==> src/rtl/serial_peer_endpoint.sv <==
// Far-end peer of the serial full-duplex master. It deserialises inbound TX-link words and serialises a held word back on the RX link.
// Optional build macro SERIAL_PEER_ENDPOINT_ECHO_EN: when defined, each valid inbound word is echoed into an empty holding register.
module serial_peer_endpoint #(
  parameter int DATA_WIDTH_BASE = 5
) (
  input  logic                            clk,
  input  logic                            rst,
  input  logic                            sck_in,
  input  logic                            sdi,
  input  logic                            latch_in,
  output logic [(2**DATA_WIDTH_BASE)-1:0] rx_data,
  output logic                            rx_valid,
  output logic                            frame_err,
  input  logic                            sck_resp,
  output logic                            sdo,
  input  logic [(2**DATA_WIDTH_BASE)-1:0] tx_data,
  input  logic                            tx_load,
  output logic                            tx_ready,
  output logic                            tx_underrun
);

  localparam int W  = 2 ** DATA_WIDTH_BASE;
  localparam int CW = DATA_WIDTH_BASE + 1;
  localparam logic [CW-1:0] CNT_W    = CW'(W);
  localparam logic [CW-1:0] CNT_OVER = CW'(W + 1);
  localparam logic [CW-1:0] CNT_ONE  = CW'(1);

  typedef enum logic [1:0] {RX_IDLE, RX_SHIFT, RX_OVER} rxState_t;
  typedef enum logic {TX_IDLE, TX_SHIFT} txState_t;

  // Bits [1:0] synchronise the async pin; bit [2] is the previous synced value for edge detection.
  logic [2:0] sckInPipe_q, latchPipe_q, respPipe_q;
  logic [1:0] sdiPipe_q;
  logic       sckInRise_q, latchRise_q;
  logic       sdiSync, respRise;

  rxState_t       rxState_q, rxState_d;
  logic [CW-1:0]  rxCnt_q, rxCnt_d;
  logic [W-1:0]   rxShreg_q, rxShreg_d;
  logic [W-1:0]   rxData_q, rxData_d;
  logic           rxValid_q, rxValid_d;
  logic           frameErr_q, frameErr_d;

  txState_t       txState_q, txState_d;
  logic [CW-1:0]  txCnt_q, txCnt_d;
  logic [W-1:0]   txShreg_q, txShreg_d;
  logic [W-1:0]   holding_q, holding_d;
  logic           txReady_q, txReady_d;
  logic           sdo_q, sdo_d;
  logic           underrun_q, underrun_d;
  logic           startFrame, readyEff;

  assign sdiSync  = sdiPipe_q[1];
  assign respRise = respPipe_q[1] & ~respPipe_q[2];

  always_ff @(posedge clk or posedge rst) begin
    if (rst) begin
      sckInPipe_q <= '0;
      latchPipe_q <= '0;
      respPipe_q  <= '0;
      sdiPipe_q   <= '0;
      sckInRise_q <= 1'b0;
      latchRise_q <= 1'b0;
    end else begin
      sckInPipe_q <= {sckInPipe_q[1:0], sck_in};
      latchPipe_q <= {latchPipe_q[1:0], latch_in};
      respPipe_q  <= {respPipe_q[1:0], sck_resp};
      sdiPipe_q   <= {sdiPipe_q[0], sdi};
      sckInRise_q <= sckInPipe_q[1] & ~sckInPipe_q[2];
      latchRise_q <= latchPipe_q[1] & ~latchPipe_q[2];
    end
  end

  // A bit arriving with the latch is counted before the latch judges the frame length.
  always_comb begin
    rxState_d  = rxState_q;
    rxCnt_d    = rxCnt_q;
    rxShreg_d  = rxShreg_q;
    rxData_d   = rxData_q;
    rxValid_d  = 1'b0;
    frameErr_d = 1'b0;
    if (sckInRise_q) begin
      case (rxState_q)
        RX_IDLE: begin
          rxShreg_d = {rxShreg_q[W-2:0], sdiSync};
          rxCnt_d   = CNT_ONE;
          rxState_d = RX_SHIFT;
        end
        RX_SHIFT: begin
          if (rxCnt_q == CNT_W) begin
            rxCnt_d   = CNT_OVER;
            rxState_d = RX_OVER;
          end else begin
            rxShreg_d = {rxShreg_q[W-2:0], sdiSync};
            rxCnt_d   = rxCnt_q + CNT_ONE;
          end
        end
        RX_OVER: ;
        default: rxState_d = RX_IDLE;
      endcase
    end
    if (latchRise_q) begin
      if (rxCnt_d == CNT_W) begin
        rxData_d  = rxShreg_d;
        rxValid_d = 1'b1;
      end else begin
        frameErr_d = 1'b1;
      end
      rxState_d = RX_IDLE;
      rxCnt_d   = '0;
    end
  end

  // Bit W+1 of a frame is never shifted; that edge restarts the next frame instead.
  always_comb begin
    txState_d  = txState_q;
    txCnt_d    = txCnt_q;
    txShreg_d  = txShreg_q;
    sdo_d      = sdo_q;
    underrun_d = 1'b0;
    holding_d  = holding_q;
    startFrame = respRise && ((txState_q == TX_IDLE) || (txCnt_q == CNT_W));
    if (startFrame) begin
      if (txReady_q) begin
        txShreg_d  = '0;
        sdo_d      = 1'b0;
        underrun_d = 1'b1;
      end else begin
        txShreg_d = holding_q;
        sdo_d     = holding_q[0];
      end
      txCnt_d   = CNT_ONE;
      txState_d = TX_SHIFT;
    end else if (respRise) begin
      txShreg_d = txShreg_q >> 1;
      sdo_d     = txShreg_q[1];
      txCnt_d   = txCnt_q + CNT_ONE;
    end
    readyEff  = txReady_q | startFrame;
    txReady_d = readyEff;
    if (tx_load && readyEff) begin
      holding_d = tx_data;
      txReady_d = 1'b0;
    end
`ifdef SERIAL_PEER_ENDPOINT_ECHO_EN
    else if (rxValid_q && readyEff) begin
      holding_d = rxData_q;
      txReady_d = 1'b0;
    end
`endif
  end

  always_ff @(posedge clk or posedge rst) begin
    if (rst) begin
      rxState_q  <= RX_IDLE;
      rxCnt_q    <= '0;
      rxShreg_q  <= '0;
      rxData_q   <= '0;
      rxValid_q  <= 1'b0;
      frameErr_q <= 1'b0;
      txState_q  <= TX_IDLE;
      txCnt_q    <= '0;
      txShreg_q  <= '0;
      holding_q  <= '0;
      txReady_q  <= 1'b1;
      sdo_q      <= 1'b0;
      underrun_q <= 1'b0;
    end else begin
      rxState_q  <= rxState_d;
      rxCnt_q    <= rxCnt_d;
      rxShreg_q  <= rxShreg_d;
      rxData_q   <= rxData_d;
      rxValid_q  <= rxValid_d;
      frameErr_q <= frameErr_d;
      txState_q  <= txState_d;
      txCnt_q    <= txCnt_d;
      txShreg_q  <= txShreg_d;
      holding_q  <= holding_d;
      txReady_q  <= txReady_d;
      sdo_q      <= sdo_d;
      underrun_q <= underrun_d;
    end
  end

  assign rx_data     = rxData_q;
  assign rx_valid    = rxValid_q;
  assign frame_err   = frameErr_q;
  assign sdo         = sdo_q;
  assign tx_ready    = txReady_q;
  assign tx_underrun = underrun_q;

endmodule
==> config.mk <==
export PLATFORM = ihp-sg13g2
export DESIGN_NAME = serial_peer_endpoint
export DESIGN_NICKNAME = d
export VERILOG_FILES = /design/src/rtl/serial_peer_endpoint.sv
export SDC_FILE = /design/constraint.sdc
export NUM_CORES = 1
export LEC_CHECK = 0
export BUFFER_PORTS_ARGS = -buffer_cell sg13g2_buf_2
export CORE_ASPECT_RATIO = 0.8
export CORE_MARGIN = 20
export CORE_UTILIZATION = 57
export CTS_CLUSTER_DIAMETER = 30
export DETAILED_ROUTE_END_ITERATION = 6
export GPL_TIMING_DRIVEN = 1
export PLACE_DENSITY = 0.78
export SKIP_CTS_REPAIR_TIMING = 1
export SLEW_MARGIN = 0
export SYNTH_ARGS = -nofsm -noshare
export SYNTH_HDL_FRONTEND = slang
export SYNTH_SLANG_ARGS = --single-unit
==> constraint.sdc <==
create_clock -name clk -period 4.6 [get_ports clk]
set_clock_uncertainty 0.2 [all_clocks]
set_input_delay 0.23 -clock clk [delete_from_list [all_inputs] [get_ports clk]]
set_output_delay 0.23 -clock clk [all_outputs]
set_load 0.05 [all_outputs]
After elaboration in Yosys (flattened, before gate mapping)
Cells that the tools add are included.
Widths: inputs -> output; s select.
{ "word_totals": {"register_bits": 161, "word_cells": 70, "input_bits": 39, "output_inout_bits": 37} }
{ "classes": {"n_addsub": 2, "n_reduce_logical": 8, "n_bitwise": 8, "n_eq_ne": 7, "mux": 26} }
{ "op_table": {"columns": ["operator", "n"], "rows": [
  ["$mux 32", 5],
  ["$pmux 32 s2", 1],
  ["$mux 6", 5],
  ["$eq 6x6->1 const B", 3],
  ["$add 6x1->6 const B", 2],
  ["$pmux 6 s2", 1],
  ["$mux 1", 10],
  ["$mux 2", 3],
  ["$pmux 2 s3", 1],
  ["$not 1->1", 4],
  ["$reduce_bool 2->1", 2],
  ["$and 1x1->1", 3],
  ["$ne 3x3->1 const B", 1],
  ["$reduce_and 3->1", 1],
  ["$eq 2x1->1 const B", 1],
  ["$eq 2x2->1 const B", 1],
  ["$logic_and 1x1->1", 2],
  ["$logic_not 2->1", 1],
  ["$ne 2x2->1 const B", 1],
  ["$reduce_and 2->1", 1],
  ["$logic_or 1x1->1", 1],
  ["$or 1x1->1", 1]
]} }

Logic depth before layout (Yosys ltp)
Gate-level depths: netlist (run 1).
{ "logic_depth": {"depth_word": 7, "depth_mapped": 9, "depth_no_buf": 5} }

Worst setup path after synthesis (run 1)
Ideal clock, no wire load.
{ "synth_timing": {"path_type": "register -> register", "startpoint": "reg txCnt_q[0]", "endpoint": "reg holding_q[0]", "synth_period_minus_slack_ns": 1.356, "required_time_ns": 4.282, "setup_ns": 0.118, "slack_ns": 3.244, "arrival_ns": 1.038, "stages_incl_launch_ff": 8, "n_path_buf": 2, "cell_sequence": "dfrbpq_1 nor4_2 nand3b_1 a21oi_2 o21ai_1 buf_4 buf_16 mux2_1"} }
{ "synth_via": {"elab_chain_len": 5} }
{ "synth_rtl": {"columns": ["element", "line", "text"], "rows": [
  ["start, declared", "45", "logic [CW-1:0] txCnt_q, txCnt_d;"],
  ["start signal, assigned", "176", "txCnt_q <= txCnt_d;"],
  ["$eq 6x6->1", "122", "startFrame = respRise && ((txState_q == TX_IDLE) || (txCnt_q == CNT_W));"],
  ["$logic_or 1x1->1", "122", null],
  ["$logic_and 1x1->1", "122", null],
  ["$or 1x1->1", "139", "readyEff = txReady_q | startFrame;"],
  ["$logic_and 1x1->1", "141", "if (tx_load && readyEff) begin"],
  ["end signal, assigned", "178", "holding_q <= holding_d;"],
  ["end, declared", "47", "logic [W-1:0] holding_q, holding_d;"]
]} }
No other way between the ends.
A chain may end at the register's enable or synchronous reset.

Final worst setup path (run 1)
{ "layout_timing": {"startpoint": "reg rxState_q[0]", "endpoint": "reg rxData_q[6], in the netlist rx_data[6]"} }
{ "layout_via": {"elab_chain_len": 5, "elab_cells_between_ends": 8, "classes_between": "2 x eq/ne; 4 x mux; 2 x reduce/logical"} }
{ "layout_rtl": {"columns": ["element", "line", "text"], "rows": [
  ["start, declared", "37", "rxState_t rxState_q, rxState_d;"],
  ["start signal, assigned", "169", "rxState_q <= rxState_d;"],
  ["$eq 2x1->1 / $logic_not 2->1 (equally long branches)", "83", "case (rxState_q)"],
  ["$pmux 6 s2", "83", null],
  ["$mux 6", "82", "if (sckInRise_q) begin"],
  ["$eq 6x6->1", "103", "if (rxCnt_d == CNT_W) begin"],
  ["$reduce_and 2->1 (no source line)", null, null],
  ["end signal, assigned", "172", "rxData_q <= rxData_d;"],
  ["end, declared", "40", "logic [W-1:0] rxData_q, rxData_d;"]
]} }
Parallel ways exist; a longest one is shown, timed or not.

==> flow_metrics.tcl, run 1 <==
set metrics [dict create \
    regArea_mm2 0.00784 \
    place.gp.congestion 0.504 \
    synth.cell_area_mm2 0.0117 \
    synth_nets 509 \
    drv_cap 0 \
    cp-end-kind "register" \
    grt_pass1_vias 4258 \
    clkSinkCount 160 \
    hp-class "register to register" \
    antenna_found_initial 0 \
    dieWidth_um 200 \
    synth_area_leaders "dfrbpq_1 67%, mux2_1 15%, a22oi_1 3.3%, o21ai_1 3.2%, inv_1 1.8%" \
    fp.dieArea_mm2 0.0338 \
    yosysSeqAreaShare_pct 66.7 \
    clk_pin_slew_ns 0.03 \
    cts_max_level 5 \
    hpwl_mm 12.0 \
    powerDensity_mw_per_mm2 268 \
    outcome "finished, violations left" \
    crit_fanout 8 \
    ys_types 28 \
    via_per_inst 6.13 \
    cts_tree "built" \
    synth_top_area_cell "dfrbpq_1" \
    multi_input_area_mm2 0.00319 \
    crit-reg2reg-launch "rxState_q[0]$_DFFE_PP0P_" \
    final_area_mm2 0.0144 \
    tns_ns 0 \
    wire_per_inst_um 26.0 \
    min_period_ns 2.27 \
    drc 0 \
    hold_viol 3 \
    grt_pass1_wl_mm 27.0 \
    cts_made_buffers 49 \
    layout-drive-gt1-share_pct 19.9 \
    n_fill_cell 768 \
    reg2reg_slack_ns 2.33 \
    yosys_warnings 1 \
    grt_max_degree 17 \
    synth_cells 470 \
    cp.required_ns 4.64 \
    io_buffer_count 75 \
    ios 76 \
    rows 33 \
    slew_headroom_pct 85.4 \
    syn_to_final_growth_pct 22.7 \
    hold_slack_ns -0.00924 \
    antenna_left 0 \
    syn_avg_cell_area_um2 25.0 \
    drt_first_pass_iters 4 \
    min-delay-start "sckInPipe_q[0]$_DFF_PP0_" \
    cp.arrival_ns 2.31 \
    antenna_cells 0 \
    placement.cell_area_mm2 0.0123 \
    start_kind "register" \
    grt.total_usage_pct 6.83 \
    synth_flop_cell "dfrbpq_1" \
    clock_path_buffers 3 \
    synth_top_area_share_pct 66.7 \
    fin_nets 694 \
    power.leakage_uw 0.486 \
    rsz0062_at_grt "false" \
    layout_commonest_cell "dfrbpq_1" \
    crit_type "register to register" \
    crit_start "rxState_q[0]$_DFFE_PP0P_" \
    drt-total-wl_mm 17.0 \
    clk_latency_ns 0.37 \
    drv_fanout 1 \
    taps 0 \
    max_freq_ghz 0.441 \
    drt_iter0_markers 97 \
    peakVddDrop_uv 3930 \
    coreArea_mm2 0.0200 \
    timing.final.crit_share_pct 49.3 \
    final_cell_mix "160 x dfrbpq_1, 96 x mux2_1, 75 x buf_2" \
    overflow 0 \
    cts_root_buf "buf_8" \
    slew_viol_final 0 \
    setup_viol 0 \
    worst_pin_slew_ns 0.365 \
    dr_total_vias 4005 \
    ys_ff_latch 160 \
    die_y_um 168 \
    start_util_pct 58.7 \
    violations "negative hold slack, max-fanout violations" \
]
## worst max-delay path, cell delays in order (launching register included)
cell and delay (ns):
dfrbpq_1 0.26, nand3b_1 0.26, o21ai_1 0.15, o21ai_1 0.09, nand3_1 0.12, buf_1 0.18
buf_1 0.19, buf_1 0.23, buf_1 0.25, mux2_1 0.22
## per-layer routing
layer   track usage, %  up-vias  part of all wire [%]  routed length (µm)
Metal5               0        -                     0                   0
Metal4               0        0                   1.8                 299
Metal3            11.6       65                    45                7610
Metal2            16.1     1797                    53                9090
Metal1               -     2143                     -                   -
## logic make-up (layout without fill, tap and decap cells)
group                     count (synthesis)  count (layout)  synth area share [%]
AOI/OAI and AO/OA                        87              87                  7.44
muxes                                    96              96                  14.8
DFF                                     160             160                  66.7
buffers and inverters                    69             252                  6.10
and+or+nand+nor                          52              52                  4.14
xor gates and xnor gates                  6               6                 0.742
## worst paths after layout
check                                                end  depth (start not counted)
max in group asynchronous             tx_ready$_DFF_PP1_                          7
worst max-delay path              rx_data[6]$_DFFE_PP0P_                          9
worst max register to register    rx_data[6]$_DFFE_PP0P_                          9
min in group asynchronous         rx_data[7]$_DFFE_PP0P_                          3
worst min-delay path            sckInPipe_q[1]$_DFF_PP0_                          0
worst min register to register  sckInPipe_q[1]$_DFF_PP0_                          0
## stage by stage
| stage | setup WS, ns | hold slack [ns] | cells | utilization [%] | total power, µW |
|---|---|---|---|---|---|
| finish | 2.33 | -0.00924 | 653 | 72.0 | 3860 |
| global route | 2.17 | -0.00568 | 653 | 72.0 | 3970 |
| CTS | 2.34 | -0.263 | 616 | 69.0 | 3850 |
| detailed placement | 2.34 | -0.0158 | 567 | 61.5 | 2390 |
| global placement | 2.46 | -0.0144 | 567 | 61.5 | 2380 |
| floorplan | 1.24 | -0.0164 | 470 | - | 2340 |
## final cells by class
| class | instances | share of cell area, % |
|---|---|---|
| inverter | 39 | 1.47 |
| sequential | 160 | 54.4 |
| timing repair buffer | 164 | 11.5 |
| clock buffer | 49 | 10.4 |
| multi-input combinational | 241 | 22.1 |
## registers in the layout, indices dropped and copies added, names as in the netlist, 2 cells and up
name,flops
holding_q,32
rxShreg_q,32
rx_data,32
txShreg_q,32
rxCnt_q,6
txCnt_q,6
latchPipe_q,3
respPipe_q,3
sckInPipe_q,3
rxState_q,2
sdiPipe_q,2
## synthesized netlist by cell type (2+ instances only)
library cell	number
o21ai_1	41
and3_1	2
a22oi_1	36
nor2_1	17
a21oi_1	5
buf_2	3
nor4_2	2
a21o_1	4
buf_16	3
nor3_1	3
nand2_1	4
nand2b_1	3
nand3_1	6
nand2_2	2
dfrbpq_1	160
inv_1	39
nand3b_1	2
mux2_1	96
buf_8	8
buf_4	5
buf_1	11
xor2_1	5
nor2b_1	8
## power breakdown
| group | internal (µW) | switching, µW |
|---|---|---|
| clock network | 1030 | 433 |
| logic | 118 | 92.5 |
| registers | 2120 | 66.9 |
| total | 3260 | 592 |
No activity file was read; power rests on OpenSTA's default activity.
==> inputs of run 2 (changes only) <==
==> constraint.sdc (replaced) <==
create_clock -name clk -period 2.35 [get_ports clk]
set_clock_uncertainty 0.2 [all_clocks]
set_input_delay 0.1175 -clock clk [delete_from_list [all_inputs] [get_ports clk]]
set_output_delay 0.1175 -clock clk [all_outputs]
set_load 0.05 [all_outputs]
==> run 2 against run 1 <==
Net effect:
- the run still ends with negative hold slack, max-fanout violations unresolved
- first-iteration DRC count is 73% higher
- largest cell class unchanged
- final area is 0.64% higher
- largest power group unchanged
- critical path depth is 3 lower
- wire length is 5.3% higher
- total power is 97% higher
==> flow_metrics.tcl, run 2 (synthesized netlist as in run 1, its figures left out) <==
set metrics [dict create \
    outcome "finished, violations left" \
    violations "negative hold slack, max-fanout violations" \
    layout-drive-gt1-share_pct 20.3 \
    antenna_left 0 \
    min-delay-start "sdiPipe_q[0]$_DFF_PP0_" \
    power.switching_uw 1190 \
    power.leakage_uw 0.483 \
    taps 0 \
    clk_latency_ns 0.36 \
    start_util_pct 58.7 \
    syn_to_final_growth_pct 23.5 \
    cp-end-kind "register" \
    slew_viol_final 0 \
    cts_made_buffers 49 \
    seqPwrFrac_pct 56.4 \
    dr_total_vias 4057 \
    fin_nets 700 \
    cp.arrival_ns 1.88 \
    rows 33 \
    grt_pass1_wl_mm 27.8 \
    layout_commonest_cell "dfrbpq_1" \
    grt_pass1_vias 4221 \
    drc 0 \
    drt_first_pass_iters 4 \
    cp.required_ns 2.39 \
    regArea_mm2 0.00784 \
    rsz0062_at_grt "false" \
    cts_root_buf "buf_8" \
    crit_type "register to register" \
    drt_iter0_markers 168 \
    grt.total_usage_pct 7.07 \
    fp.dieArea_mm2 0.0338 \
    start_kind "register" \
    min_period_ns 1.84 \
    grt_max_degree 17 \
    max_freq_ghz 0.542 \
    drt-total-wl_mm 17.9 \
    p_sw_share_pct 15.7 \
    powerDensity_mw_per_mm2 523 \
    place.gp.congestion 0.511 \
    overflow 0 \
    slew_headroom_pct 80.0 \
    crit_start "rxState_q[0]$_DFFE_PP0P_" \
    worst_pin_slew_ns 0.501 \
    die_y_um 168 \
    cts_max_level 5 \
    power_frac_clock_pct 38.0 \
    clock_path_buffers 3 \
    multi_input_area_mm2 0.00319 \
    hold_slack_ns -0.00287 \
    clkSinkCount 160 \
    final_area_mm2 0.0145 \
    wire_per_inst_um 27.2 \
    finalPower_uw 7580 \
    via_per_inst 6.16 \
    hp-class "register to register" \
    cts_tree "built" \
    ios 76 \
    n_fill_cell 753 \
    crit_fanout 8 \
    tns_ns 0 \
    combPwrFrac_pct 5.6 \
    drv_cap 0 \
    final_cell_mix "160 x dfrbpq_1, 96 x mux2_1, 77 x buf_2" \
    power.internal_uw 6390 \
    drv_fanout 1 \
    dieWidth_um 200 \
    io_buffer_count 75 \
    hold_viol 1 \
    setup_viol 0 \
    crit-reg2reg-launch "rxState_q[0]$_DFFE_PP0P_" \
    clk_pin_slew_ns 0.02 \
    timing.final.crit_share_pct 78.5 \
    placement.cell_area_mm2 0.0123 \
    hpwl_mm 12.3 \
    coreArea_mm2 0.0200 \
    antenna_found_initial 0 \
    antenna_cells 0 \
    peakVddDrop_uv 4610 \
]
## run 2: cell types whose count changed in the layout (fill, tap and decap cells not counted), sizes merged
| cell | before | now |
|---|---|---|
| buf | 176 | 178 |
| dlygate4sd3 | 37 | 41 |
## run 2: area by class of cell
cell class / instances / area share, %
Sequential cell: 160 / 54.1
Multi-Input combinational cell: 241 / 22.0
Timing Repair Buffer: 170 / 12.1
Clock buffer: 49 / 10.4
Inverter: 39 / 1.48
## run 2: routing by layer
| layer | up-vias | wire length (µm) | track usage, % | part of all wire (%) |
|---|---|---|---|---|
| Metal1 | 2142 | - | - | - |
| Metal2 | 1840 | 10100 | 17.8 | 56 |
| Metal3 | 73 | 7520 | 11.1 | 42 |
| Metal4 | 2 | 302 | 0 | 1.7 |
| Metal5 | - | 7 | 0 | 0.039 |
## run 2: per-stage QoR
stage	hold WS, ns	std cells	worst slack (ns)	utilization, %
final	-0.00287	659	0.506	72.5
after global routing	-0.00340	659	0.311	72.5
after CTS	-0.378	618	0.476	69.2
after detailed placement	-0.0143	569	0.495	61.6
after global placement	-0.0138	569	0.562	61.6
after floorplan	-0.0503	470	0.437	-
## run 2: path summary, 6_finish.rpt
check                      cells after the start                   endpoint  slack [ns]
hold reg to reg                                0     sdiPipe_q[1]$_DFF_PP0_      -0.003
min in group asynchronous                      3     rx_data[8]$_DFFE_PP0P_        0.23
setup reg to reg                               6     rx_data[6]$_DFFE_PP0P_        0.51
hold / removal                                 0     sdiPipe_q[1]$_DFF_PP0_      -0.003
max in group asynchronous                      6  txShreg_q[31]$_DFFE_PP0P_        1.02
setup / recovery                               6     rx_data[6]$_DFFE_PP0P_        0.51
## run 2: power groups by stage
| stage | sequential, µW | clock (µW) | combinational (µW) |
|---|---|---|---|
| global placement | 4290 | 0 | 358 |
| CTS | 4280 | 2900 | 381 |
| global route | 4310 | 3030 | 466 |
| floorplan | 4270 | 0 | 298 |
| detailed placement | 4310 | 0 | 373 |
| finish | 4280 | 2880 | 421 |
## run 2: worst max-delay path: stages (launching register included)
cell	delay, ns
dfrbpq_1	0.26
nand3b_1	0.28
nor3_1	0.17
a21o_1	0.12
nand3_1	0.25
buf_1	0.26
mux2_1	0.18
==> inputs of run 3 (changes only) <==
==> constraint.sdc (replaced) <==
create_clock -name clk -period 1.8 [get_ports clk]
set_clock_uncertainty 0.2 [all_clocks]
set_input_delay 0.09 -clock clk [delete_from_list [all_inputs] [get_ports clk]]
set_output_delay 0.09 -clock clk [all_outputs]
set_load 0.05 [all_outputs]
==> run 3 against run 2 <==
Net effect:
- the run still ends with negative hold slack, max-fanout violations unresolved
- combinational power is 32% higher
- clock power rose by 31%
- worst hold slack lost 0.0036 ns
- die area is the same
- maximum frequency grew 11%
- critical path depth is 1 higher
- first-iteration DRC count is 23% lower
- core utilization rose by 0.63 points
==> flow_metrics.tcl, run 3 (synthesized netlist as in run 1, its figures left out) <==
set metrics [dict create \
    coreArea_mm2 0.0200 \
    syn_to_final_growth_pct 24.5 \
    clkSinkCount 160 \
    layout-drive-gt1-share_pct 20.7 \
    power.leakage_uw 0.476 \
    timing.final.crit_share_pct 92.6 \
    cts_max_level 5 \
    crit-reg2reg-launch "rxCnt_q[0]$_DFF_PP0_" \
    antenna_left 0 \
    fin_nets 713 \
    setup_viol 0 \
    reg2reg_slack_ns 0.13 \
    via_per_inst 5.96 \
    hpwl_mm 12.4 \
    hold_slack_ns -0.00650 \
    rows 33 \
    final_cell_mix "160 x dfrbpq_1, 96 x mux2_1, 82 x buf_2" \
    cts_root_buf "buf_8" \
    dr_total_vias 4005 \
    outcome "finished, violations left" \
    rr_worst_depth 7 \
    antenna_cells 0 \
    crit_fanout 8 \
    rsz0062_at_grt "false" \
    taps 0 \
    grt_pass1_wl_mm 27.4 \
    layout_commonest_cell "dfrbpq_1" \
    grt.total_usage_pct 7.00 \
    final_area_mm2 0.0146 \
    start_kind "register" \
    dieWidth_um 200 \
    hold_viol 3 \
    grt_max_degree 17 \
    min_period_ns 1.67 \
    drt-total-wl_mm 17.7 \
    fin_util_pct 73.1 \
    violations "negative hold slack, max-fanout violations" \
    fp.dieArea_mm2 0.0338 \
    antenna_found_initial 0 \
    drt_first_pass_iters 4 \
    r2r-end "rx_data[5]$_DFFE_PP0P_" \
    cts_made_buffers 49 \
    worst_pin_slew_ns 0.324 \
    clk_latency_ns 0.37 \
    peakVddDrop_uv 9060 \
    drt_iter0_markers 129 \
    crit_type "register to register" \
    io_buffer_count 75 \
    wire_per_inst_um 26.3 \
    slew_headroom_pct 87.1 \
    powerDensity_mw_per_mm2 677 \
    clk_pin_slew_ns 0.03 \
    drv_cap 0 \
    drv_fanout 1 \
    placement.cell_area_mm2 0.0124 \
    cts_tree "built" \
    slew_viol_final 0 \
    hp-class "register to register" \
    critPathCapture "rx_data[5]$_DFFE_PP0P_" \
    cp.required_ns 1.84 \
    die_y_um 168 \
    grt_pass1_vias 4221 \
    tns_ns 0 \
    place.gp.congestion 0.509 \
    clock_path_buffers 3 \
    drc 0 \
    max_freq_ghz 0.600 \
    cp.arrival_ns 1.71 \
    crit_start "rxCnt_q[0]$_DFF_PP0_" \
    start_util_pct 58.7 \
    ios 76 \
    cp-end-kind "register" \
    overflow 0 \
]
[run 3: changes by cell type in the layout (fill, tap and decap cells not counted), sizes merged]
cell         change
dlygate4sd3      +2
buf             +11
[run 3: worst min-delay path by stage]
stage	start	to	slack, ns	cells after the start
2_1_floorplan	latch_in	latchPipe_q[0]$_DFF_PP0_	-0.08	0
3_3_place_gp	sck_resp	respPipe_q[0]$_DFF_PP0_	-0.02	1
3_5_place_dp	sck_resp	respPipe_q[0]$_DFF_PP0_	-0.02	1
4_1_cts	sck_resp	respPipe_q[0]$_DFF_PP0_	-0.41	1
5_1_grt	latchPipe_q[0]$_DFF_PP0_	latchPipe_q[1]$_DFF_PP0_	0.004	0
6_report	latchPipe_q[0]$_DFF_PP0_	latchPipe_q[1]$_DFF_PP0_	-0.007	0
[run 3: routing by layer]
layer / part of all wire [%] / up-vias / wire (µm) / track usage (%)
Metal1: - / 2182 / - / -
Metal3: 42 / 45 / 7520 / 11.4
Metal5: 0 / - / 0 / 0
Metal4: 1.0 / 0 / 182 / 0
Metal2: 56 / 1778 / 10000 / 17.2
[run 3: report_power, final]
group / total, µW / switching (µW) / internal (µW)
logic: 554 / 242 / 312
clock network: 3760 / 1130 / 2630
registers: 5580 / 175 / 5410
[run 3: critical path: stages, from the launching register on]
cell	delay (ns)
dfrbpq_1	0.26
nand3_1	0.25
nor3_1	0.15
a21o_1	0.12
nand3_1	0.11
buf_2	0.14
buf_2	0.15
mux2_1	0.16
[run 3: cell type report]
| class | count | area, µm² |
|---|---|---|
| Sequential cell | 160 | 7840 |
| Fill cell | 753 | 5370 |
| Multi-Input combinational cell | 241 | 3190 |
| Timing Repair Buffer | 183 | 1870 |
| Clock buffer | 49 | 1500 |
| Inverter | 39 | 218 |
[run 3: metrics by stage]
stage / power (µW) / std cells / hold slack (ns) / setup WS [ns]
floorplan: 5960 / 470 / -0.0778 / 0.444
global placement: 6070 / 580 / -0.0183 / 0.194
detailed placement: 6110 / 580 / -0.0182 / 0.170
CTS: 9880 / 629 / -0.415 / 0.170
global route: 10200 / 672 / 0.00355 / 0.0206
finish: 9890 / 672 / -0.00650 / 0.134
